==> src/rtl/decoder_3_8_seq_v.sv <==
// =============================================================================
// decoder_3_8_seq_v : registered 3-to-8 decoder that holds a one-hot grant for
// HOLD_CYCLES enabled cycles, with valid/ready intake.          Rev 1.0
// =============================================================================
`default_nettype none

module decoder_3_8_seq_v #(
  parameter int HOLD_CYCLES = 4,
  parameter int CNT_W       = 8
) (
  input  logic       i_clk,
  input  logic       i_rst,
  input  logic [2:0] i_code,
  input  logic       i_valid,
  output logic       o_ready,
  input  logic       i_en,
  input  logic       i_abort,
  output logic [7:0] o_onehot,
  output logic       o_active,
  output logic       o_done,
  output logic [2:0] o_last_code
);

  localparam logic [0:0]       S_IDLE = 1'b0;
  localparam logic [0:0]       S_HOLD = 1'b1;
  localparam logic [CNT_W-1:0] C_LOAD = CNT_W'(HOLD_CYCLES - 1);

  logic [0:0]       r_state;
  logic [CNT_W-1:0] r_cnt;
  logic [7:0]       r_grant;
  logic             r_done;
  logic [2:0]       r_last_code;

  logic [0:0]       w_next_state;
  logic [CNT_W-1:0] w_next_cnt;
  logic [7:0]       w_next_grant;
  logic             w_accept;
  logic             w_complete;

  // State register and the datapath registers that travel with it
  always_ff @(posedge i_clk or posedge i_rst) begin
    if (i_rst) begin
      r_state     <= S_IDLE;
      r_cnt       <= '0;
      r_grant     <= 8'h00;
      r_done      <= 1'b0;
      r_last_code <= 3'b000;
    end else begin
      r_state <= w_next_state;
      r_cnt   <= w_next_cnt;
      r_grant <= w_next_grant;
      r_done  <= w_complete;
      if (w_accept) begin
        r_last_code <= i_code;
      end
    end
  end

  // Completion only happens on an enabled, non-aborted last hold cycle
  assign w_complete = (r_state == S_HOLD) && (r_cnt == '0) && i_en && !i_abort;
  assign w_accept   = i_valid && o_ready;

  always_comb begin
    w_next_state = r_state;
    w_next_cnt   = r_cnt;
    w_next_grant = r_grant;
    if (w_accept) begin
      // Covers both an accept from IDLE and a seamless reload at completion
      w_next_state = S_HOLD;
      w_next_cnt   = C_LOAD;
      w_next_grant = 8'(1) << i_code;
    end else if (r_state == S_HOLD) begin
      if (i_abort) begin
        w_next_state = S_IDLE;
        w_next_cnt   = '0;
        w_next_grant = 8'h00;
      end else if (i_en) begin
        if (r_cnt == '0) begin
          w_next_state = S_IDLE;
          w_next_grant = 8'h00;
        end else begin
          w_next_cnt = r_cnt - 1'b1;
        end
      end
    end
  end

  // Pausing blanks the grant in the same cycle so visible duration stays exact
  always_comb begin
    o_ready     = (r_state == S_IDLE) || w_complete;
    o_active    = (r_state == S_HOLD);
    o_onehot    = ((r_state == S_HOLD) && i_en) ? r_grant : 8'h00;
    o_done      = r_done;
    o_last_code = r_last_code;
  end

endmodule

`default_nettype wire

==> config.mk <==
export PLATFORM = asap7
export DESIGN_NAME = decoder_3_8_seq_v
export DESIGN_NICKNAME = d
export VERILOG_FILES = /design/src/rtl/decoder_3_8_seq_v.sv
export SDC_FILE = /design/constraint.sdc
export NUM_CORES = 1
export LEC_CHECK = 0
export ABC_CLOCK_PERIOD_IN_PS = 410
export BUFFER_PORTS_ARGS = -buffer_cell BUFx2_ASAP7_75t_R
export CORE_MARGIN = 2
export CORE_UTILIZATION = 40
export CORNER = TC
export DETAILED_ROUTE_END_ITERATION = 7
export GPL_ROUTABILITY_DRIVEN = 1
export HOLD_SLACK_MARGIN = 12.0
export PLACE_DENSITY_LB_ADDON = 0.08
export SYNTH_ARGS = -nofsm -noshare
export SYNTH_HDL_FRONTEND = slang
export SYNTH_SLANG_ARGS = --single-unit
export TNS_END_PERCENT = 30
==> constraint.sdc <==
# times in ps, capacitances in fF
create_clock -name i_clk -period 410 [get_ports i_clk]
set_input_delay 61.5 -clock i_clk [delete_from_list [all_inputs] [get_ports i_clk]]
set_output_delay 61.5 -clock i_clk [all_outputs]
set_load 3 [all_outputs]
==> impl_metrics.env, run 1 <==
export IMPL_p_leak_uw=0.01399
export IMPL_drtIter0Drc=9
export IMPL_avgViaCountPerCell=6.231
export IMPL_ys_seq_area_frac=0.4475
export IMPL_syn_inst=123
export IMPL_wl_um=369
export IMPL_syn_area_per_cell_um2=0.1446
export IMPL_async_flop_share=1.000
export IMPL_fin_skew_ps=3.924
export IMPL_p_sw_frac=0.4142
export IMPL_wl_per_cell_um=1.741
export IMPL_ant_nets=0
export IMPL_cts_setup_buffers=0
export IMPL_post_cts_resized=0
export IMPL_maxSlewHeadroom=0.4371
export IMPL_layout_drive_gt1_share=0.3415
export IMPL_rows=24
export IMPL_vdd_drop_max_mv=2.050
export IMPL_drv_slew=0
export IMPL_final_cell_mix="BUFx2, INVx1, DFFASRHQNx1, TIEHIx1, AND3x1"
export IMPL_cp_required_ps=349
export IMPL_die_w_um=10.67
export IMPL_p_comb_frac=0.474
export IMPL_setup_violations=0
export IMPL_timing_final_ws_setup_ps=51.73
export IMPL_min_from="i_code[2]"
export IMPL_start_util=0.4167
export IMPL_path_class="flop to output pin"
export IMPL_dr_wl_m4_um=24
export IMPL_power_density_mw_per_mm2=9989
export IMPL_dieArea_um2=113.8
export IMPL_yosysUniqueCellTypes=28
export IMPL_core_area_um2=42.69
export IMPL_hold_slack_ps=36.09
export IMPL_num_vias=1321
export IMPL_drtPass1Iterations=2
export IMPL_fin_area_um2=21.67
export IMPL_grt_first_pass_wirelength_um=596
export IMPL_n_antenna_cell=0
export IMPL_timing_final_crit_share=0.8738
export IMPL_cts_path_max_buffers=2
export IMPL_maxCapViolCount=0
export IMPL_io_pin_count=22
export IMPL_outcome="finished clean"
export IMPL_worstPathMaxFanout=7
export IMPL_clock_sinks=21
export IMPL_intPower_uw=126.8
export IMPL_drcViolationCount=0
export IMPL_post_dp_cell_area_um2=21.24
export IMPL_startpoint_type="flop"
export IMPL_track_usage=0.04118
export IMPL_wl_m2_um=156
export IMPL_power_frac_clock=0.171
export IMPL_power_switching_uw=89.65
export IMPL_critPathArrivalTime_ps=297
export IMPL_total_power_uw=216.4
export IMPL_area_growth_pct=21.80
export IMPL_fin_nets=173
export IMPL_grt_pass1_vias=1188
export IMPL_dp_hpwl_um=292.3
export IMPL_seqPwrFrac=0.355
export IMPL_r2r_start="r_cnt[0]"
export IMPL_ys_ff_latch=21
export IMPL_endpoint_kind="output pin"
export IMPL_hold_path_class="input port to flop"
export IMPL_hold_buffers=0
export IMPL_grt_max_degree=22
export IMPL_dp_slack_ps=110.7
export IMPL_wl_m3_um=176
export IMPL_cts_tree="built"
export IMPL_finalHoldViolCount=0
export IMPL_yosys_warnings=1
export IMPL_overflow=0
export IMPL_tightest_slew_ps=180.1
export IMPL_gp_congestion=0.5214
export IMPL_min_period_ps=358.3
export IMPL_worstSetupStartpoint="r_cnt[0]"
export IMPL_cts_root_buffer="BUFx2"
export IMPL_fmax_mhz=2791
export IMPL_syn_area_um2=17.79
export IMPL_die_h_um=10.67
export IMPL_htree_levels=1
export IMPL_clk_latency_ps=48
export IMPL_layout_commonest_cell="BUFx2"
export IMPL_ys_flop_type="DFFASRHQNx1"
export IMPL_port_buffers=21
export IMPL_timing_setup_tns_ps=0
export IMPL_rsz0062_at_grt="false"
export IMPL_numCtsBuffers=3
export IMPL_path_clk_slew_ps=38
[routing by layer]
| metal | track usage | share of wire |
|---|---|---|
| M2 | 0.09236 | 0.42 |
| M3 | 0.07867 | 0.48 |
| M4 | 0.01540 | 0.065 |
| M5 | 0.01438 | 0.035 |
| M6 | 0 | 0 |
| M7 | 0 | 0 |
[logic make-up after synthesis]
| kind of cell | after synthesis | share of synthesized area |
|---|---|---|
| other cells | 1 | 0.002459 |
| flops | 21 | 0.4475 |
| compound gates | 36 | 0.2443 |
| buf+inv | 28 | 0.08197 |
| xor+xnor | 3 | 0.02705 |
| simple gates | 34 | 0.1967 |
[cell type report]
type | instances | area, um^2
clock buffers | 4 | 0.4228
fillers | 230 | 21.02
inverters | 23 | 1.021
multi-input cells | 73 | 8.325
flip-flops and latches | 21 | 7.961
well taps | 48 | 1.400
tie cells | 21 | 0.9185
repair buffers | 22 | 1.618
[synth_stat cells (2+ instances only)]
cell | count | share of area
INVx1 | 22 | 0.054
DFFASRHQNx1 | 21 | 0.45
AND3x1 | 11 | 0.054
AOI21x1 | 7 | 0.046
AND2x2 | 6 | 0.030
OA211x2 | 6 | 0.039
NOR2x1 | 5 | 0.025
AO21x1 | 4 | 0.020
AO32x1 | 4 | 0.026
AO32x2 | 4 | 0.030
BUFx2 | 4 | 0.016
OAI22x1 | 4 | 0.033
NAND2x1 | 3 | 0.015
OAI21x1 | 3 | 0.020
OR2x2 | 3 | 0.015
AND5x2 | 2 | 0.033
OR3x1 | 2 | 0.0098
XOR2x2 | 2 | 0.018
[power groups by stage]
stage | Combinational, uW | Clock [uW] | Sequential (uW)
final | 103 | 37.0 | 76.8
after global routing | 108 | 39.3 | 77.7
after CTS | 103 | 37.5 | 76.9
after detailed placement | 102 | 0 | 78.8
after global placement | 102 | 0 | 78.2
after floorplan | 90.1 | 0 | 76.1
[stage by stage]
step           instances    util
3_3_place_gp         208  0.4976
5_1_grt              212  0.5075
4_1_cts              212  0.5075
2_1_floorplan        143       -
6_report             212  0.5075
3_5_place_dp         208  0.4976
[flip-flops by register name (all words and copies together), names as in the netlist]
signal and count:
r_cnt 8, o_last_code 3, r_grant 8, o_active 1, o_done 1
[worst paths after layout]
check	end	slack [ps]	cells after the start
setup / recovery	o_ready	52	4
hold / removal	r_grant[4]	36	2
setup reg to reg	r_grant[0]	123	4
hold reg to reg	o_last_code[1]	56	1
max in group asynchronous	o_active	325	2
min in group asynchronous	r_cnt[0]	52	2
[worst max-delay path: stages (launching register included)]
cell and delay (ps):
DFFASRHQNx1 87, AND5x2 54, AND5x2 55, OR2x6 29, BUFx2 22
No activity file was read; power rests on OpenSTA's default activity.
==> run 2: changes to the inputs <==
Settings changed: BUFFER_PORTS_ARGS -buffer_cell BUFx2_ASAP7_75t_R to not set, DONT_BUFFER_PORTS set to 1.
==> run 2 against run 1 <==
Clock skew is 0.98 ps higher. Non-clock buffer count decreased by 18. Highest routed layer unchanged. Register-to-register slack worse by 19 ps. Clock power shrank 22%. Sequential share of layout area is 2.6 points higher. Utilization fell by 3.3 points. Critical endpoint unchanged. Cell area fell by 6.6%. Via count down 7.5%.
==> impl_metrics.env, run 2 (synthesis gave the netlist of run 1 again) <==
export IMPL_outcome="finished clean"
export IMPL_min_path_cells=1
export IMPL_finalNonFillerCells=194
export IMPL_clock_sinks=21
export IMPL_tightest_slew_ps=179.6
export IMPL_path_clk_slew_ps=40
export IMPL_startpoint_type="flop"
export IMPL_track_usage=0.04007
export IMPL_cts_path_max_buffers=2
export IMPL_timing_final_crit_share=0.8776
export IMPL_fin_area_um2=20.24
export IMPL_start_util=0.4167
export IMPL_drcViolationCount=0
export IMPL_power_density_mw_per_mm2=9787
export IMPL_cp_required_ps=349
export IMPL_drtPass1Iterations=4
export IMPL_utilization=0.4740
export IMPL_htree_levels=1
export IMPL_numCtsBuffers=3
export IMPL_die_h_um=10.67
export IMPL_setup_violations=0
export IMPL_n_antenna_cell=0
export IMPL_cp_buffers_inverters=2
export IMPL_io_pin_count=22
export IMPL_rows=24
export IMPL_hold_slack_ps=15.76
export IMPL_hold_path_class="input port to flop"
export IMPL_max_stage_delay_ps=62
export IMPL_cp_depth=4
export IMPL_rsz0062_at_grt="false"
export IMPL_area_growth_pct=13.77
export IMPL_gp_congestion=0.5150
export IMPL_dieArea_um2=113.8
export IMPL_die_w_um=10.67
export IMPL_port_buffers=0
export IMPL_cts_root_buffer="BUFx2"
export IMPL_p_leak_uw=0.01199
export IMPL_timing_setup_tns_ps=0
export IMPL_cts_tree="built"
export IMPL_dp_hpwl_um=273.3
export IMPL_core_area_um2=42.69
export IMPL_dp_cells=187
export IMPL_avgViaCountPerCell=6.299
export IMPL_fin_nets=155
export IMPL_min_period_ps=359.8
export IMPL_clk_latency_ps=49
export IMPL_crit_chain="BUFx3, INVx1, AND5x2, OR2x6"
export IMPL_maxSlewHeadroom=0.4387
export IMPL_num_vias=1222
export IMPL_maxCapViolCount=0
export IMPL_final_cell_mix="INVx1, DFFASRHQNx1, TIEHIx1"
export IMPL_post_dp_cell_area_um2=19.71
export IMPL_endpoint_kind="output pin"
export IMPL_layout_drive_gt1_share=0.2603
export IMPL_worst_path_max_delay_cell="DFFASRHQNx1"
export IMPL_ant_nets=0
export IMPL_wl_um=357
export IMPL_critPathTopFamily="buffers and inverters"
export IMPL_vdd_drop_max_mv=1.590
export IMPL_path_class="flop to output pin"
export IMPL_grt_first_pass_wirelength_um=577
export IMPL_layout_commonest_cell="INVx1"
export IMPL_finalHoldViolCount=0
export IMPL_worstPathMaxFanout=15
export IMPL_drv_slew=0
export IMPL_worst_r2r_cell_count=5
export IMPL_critPathArrivalTime_ps=298
export IMPL_overflow=0
export IMPL_drtIter0Drc=30
export IMPL_fin_skew_ps=4.902
export IMPL_grt_max_degree=22
export IMPL_wl_per_cell_um=1.840
export IMPL_fmax_mhz=2779
export IMPL_grt_pass1_vias=1156
## run 2: report_power, final
| part | leakage, uW | switching [uW] | internal (uW) |
|---|---|---|---|
| registers | 0.00328 | 13.9 | 63.0 |
| clock network | 0.000307 | 20.1 | 8.81 |
| logic | 0.00841 | 52.2 | 40.0 |
| total | 0.0120 | 86.2 | 112 |
## run 2: stage by stage
stage          setup WS (ps)  total power [uW]
3_3_place_gp           110.4             170.4
6_report               50.17             198.1
3_5_place_dp           106.5             171.1
5_1_grt                35.64             207.2
4_1_cts                45.27             200.1
2_1_floorplan          142.5             166.3
## run 2: worst paths after layout
check / slack [ps] / startpoint / end
worst max-delay path: 50 / o_active / o_ready
worst min-delay path: 16 / i_code[0] / r_grant[3]
worst max register to register: 105 / o_active / r_grant[3]
worst min register to register: 56 / o_last_code[2] / o_last_code[2]
max in group asynchronous: 345 / i_rst / r_grant[0]
min in group asynchronous: 35 / i_rst / r_cnt[2]
## run 2: timing repair
item | 4_1_cts | 5_1_grt
endpoints found under the hold margin | 6 | 1
gates resized for setup | 0 | 0
hold buffers | 2 | 1
setup buffers | 0 | 0
## run 2: final cells by class
cell class                 instances  area (um^2)
inverter                          23        1.021
tap                               48        1.400
timing repair buffer               4       0.3062
clock inverter                     1      0.08748
tie                               21       0.9185
clock buffer                       3       0.2187
fill                             246        22.45
sequential                        21        7.961
multi-input combinational         73        8.325
## run 2: worst register-to-register path: stages (launching register included)
cell and delay (ps):
DFFASRHQNx1 62, BUFx3 34, INVx1 62, AND5x2 60, OA211x2 41, AO32x2 30
## run 2: routing by layer
metal,routed length (um),global-route usage,share of wire
M2,139,0.08581,0.39
M3,169,0.07648,0.47
M4,32,0.01791,0.090
M5,16,0.01585,0.045
M6,0,0,0
M7,0,0,0
==> run 3: changes to the inputs <==
Settings changed: ABC_CLOCK_PERIOD_IN_PS 410 to 460, TNS_END_PERCENT 30 to not set.
Clock period 410 ps to 460 ps, I/O delays scaled along.
==> run 3 against run 2 <==
Die area is the same. Critical path depth is the same. First-iteration DRC count shrank 37%. Worst hold slack gained 3.0 ps. Sequential share of layout area grew 0.20 points.
==> impl_metrics.env, run 3 (synthesis gave the netlist of run 1 again) <==
export IMPL_hold_slack_ps=18.75
export IMPL_wl_per_cell_um=1.859
export IMPL_htree_levels=1
export IMPL_setup_violations=0
export IMPL_wl_um=355
export IMPL_tightest_slew_ps=178.1
export IMPL_final_cell_mix="INVx1, DFFASRHQNx1, TIEHIx1"
export IMPL_core_area_um2=42.69
export IMPL_hold_buffers=0
export IMPL_layout_drive_gt1_share=0.2448
export IMPL_io_pin_count=22
export IMPL_drv_slew=0
export IMPL_endpoint_kind="output pin"
export IMPL_hold_path_class="input port to flop"
export IMPL_outcome="finished clean"
export IMPL_path_class="flop to output pin"
export IMPL_path_clk_slew_ps=39
export IMPL_ant_nets=0
export IMPL_overflow=0
export IMPL_rsz0062_at_grt="false"
export IMPL_cp_required_ps=391
export IMPL_min_period_ps=373.6
export IMPL_post_dp_cell_area_um2=19.71
export IMPL_cts_root_buffer="BUFx2"
export IMPL_hold_end="r_grant[4]"
export IMPL_rows=24
export IMPL_dp_hpwl_um=274.9
export IMPL_grt_pass1_vias=1125
export IMPL_grt_first_pass_wirelength_um=575
export IMPL_r2r_start="o_active"
export IMPL_drtPass1Iterations=4
export IMPL_clock_sinks=21
export IMPL_timing_final_crit_share=0.8121
export IMPL_worstPathMaxFanout=15
export IMPL_area_growth_pct=13.19
export IMPL_die_w_um=10.67
export IMPL_startpoint_type="flop"
export IMPL_timing_setup_tns_ps=0
export IMPL_vdd_drop_max_mv=1.508
export IMPL_die_h_um=10.67
export IMPL_layout_commonest_cell="INVx1"
export IMPL_min_path_cells=1
export IMPL_fin_nets=152
export IMPL_critPathArrivalTime_ps=305
export IMPL_worstReg2RegEnd="r_grant[1]"
export IMPL_reg2reg_slack_ps=152
export IMPL_fmax_mhz=2677
export IMPL_maxSlewHeadroom=0.4434
export IMPL_worst_r2r_cell_count=5
export IMPL_finalHoldViolCount=0
export IMPL_start_util=0.4167
export IMPL_p_leak_uw=0.01200
export IMPL_fin_skew_ps=5.128
export IMPL_cts_setup_buffers=0
export IMPL_num_vias=1189
export IMPL_port_buffers=0
export IMPL_track_usage=0.03987
export IMPL_drcViolationCount=0
export IMPL_power_density_mw_per_mm2=9126
export IMPL_n_antenna_cell=0
export IMPL_numCtsBuffers=3
export IMPL_avgViaCountPerCell=6.225
export IMPL_clk_latency_ps=49
export IMPL_drtIter0Drc=19
export IMPL_gp_congestion=0.5089
export IMPL_grt_max_degree=22
export IMPL_post_cts_resized=0
export IMPL_maxCapViolCount=0
export IMPL_cts_path_max_buffers=2
export IMPL_dieArea_um2=113.8
export IMPL_fin_area_um2=20.14
export IMPL_cts_tree="built"
export IMPL_min_from="i_code[2]"
[run 3: layer usage]
metal	track usage	wire [um]	vias to the layer above
M5	0.01880	18	2
M2	0.08694	142	681
M4	0.01755	30	15
M6	0	0	0
M3	0.07264	163	45
M7	0	0	-
M1	-	-	446
[run 3: worst max-delay path by stage]
stage	from	to	slack, ps	cells after the start
2_1_floorplan	r_cnt[3]	o_ready	185	3
3_3_place_gp	o_active	o_ready	150	4
3_5_place_dp	o_active	o_ready	146	4
4_1_cts	o_active	o_ready	85	4
5_1_grt	o_active	o_ready	74	4
6_report	o_active	o_ready	86	4
[run 3: report_power, final]
part / internal [uW] / switching [uW] / leakage (uW)
registers: 56.2 / 15.9 / 0.00328
logic: 35.6 / 43.1 / 0.00820
clock network: 15.8 / 17.1 / 0.000512
total: 108 / 76.1 / 0.0120
[run 3: layout make-up]
| type | instances | area (um^2) |
|---|---|---|
| Sequential cell | 21 | 7.961 |
| Multi-Input combinational cell | 73 | 8.325 |
| Clock buffer | 4 | 0.4228 |
| Fill cell | 236 | 22.56 |
| Inverter | 23 | 1.021 |
| Timing Repair Buffer | 1 | 0.08748 |
| Tap cell | 48 | 1.400 |
| Tie cell | 21 | 0.9185 |
[run 3: through the flow]
stage / total power, uW / cells / util / setup WS, ps
6_report: 183.8 / 191 / 0.4717 / 86.43
5_1_grt: 191.4 / 191 / 0.4717 / 74.40
4_1_cts: 184.7 / 191 / 0.4717 / 85.04
3_5_place_dp: 152.6 / 187 / 0.4617 / 145.7
3_3_place_gp: 152.1 / 187 / 0.4617 / 149.5
2_1_floorplan: 148.2 / 143 / - / 185.0
[run 3: worst max-delay path, cell delays in order, from the launching register on]
cell,delay (ps)
DFFASRHQNx1,115
INVx1,23
BUFx3,36
AND5x2,49
OR2x6,30
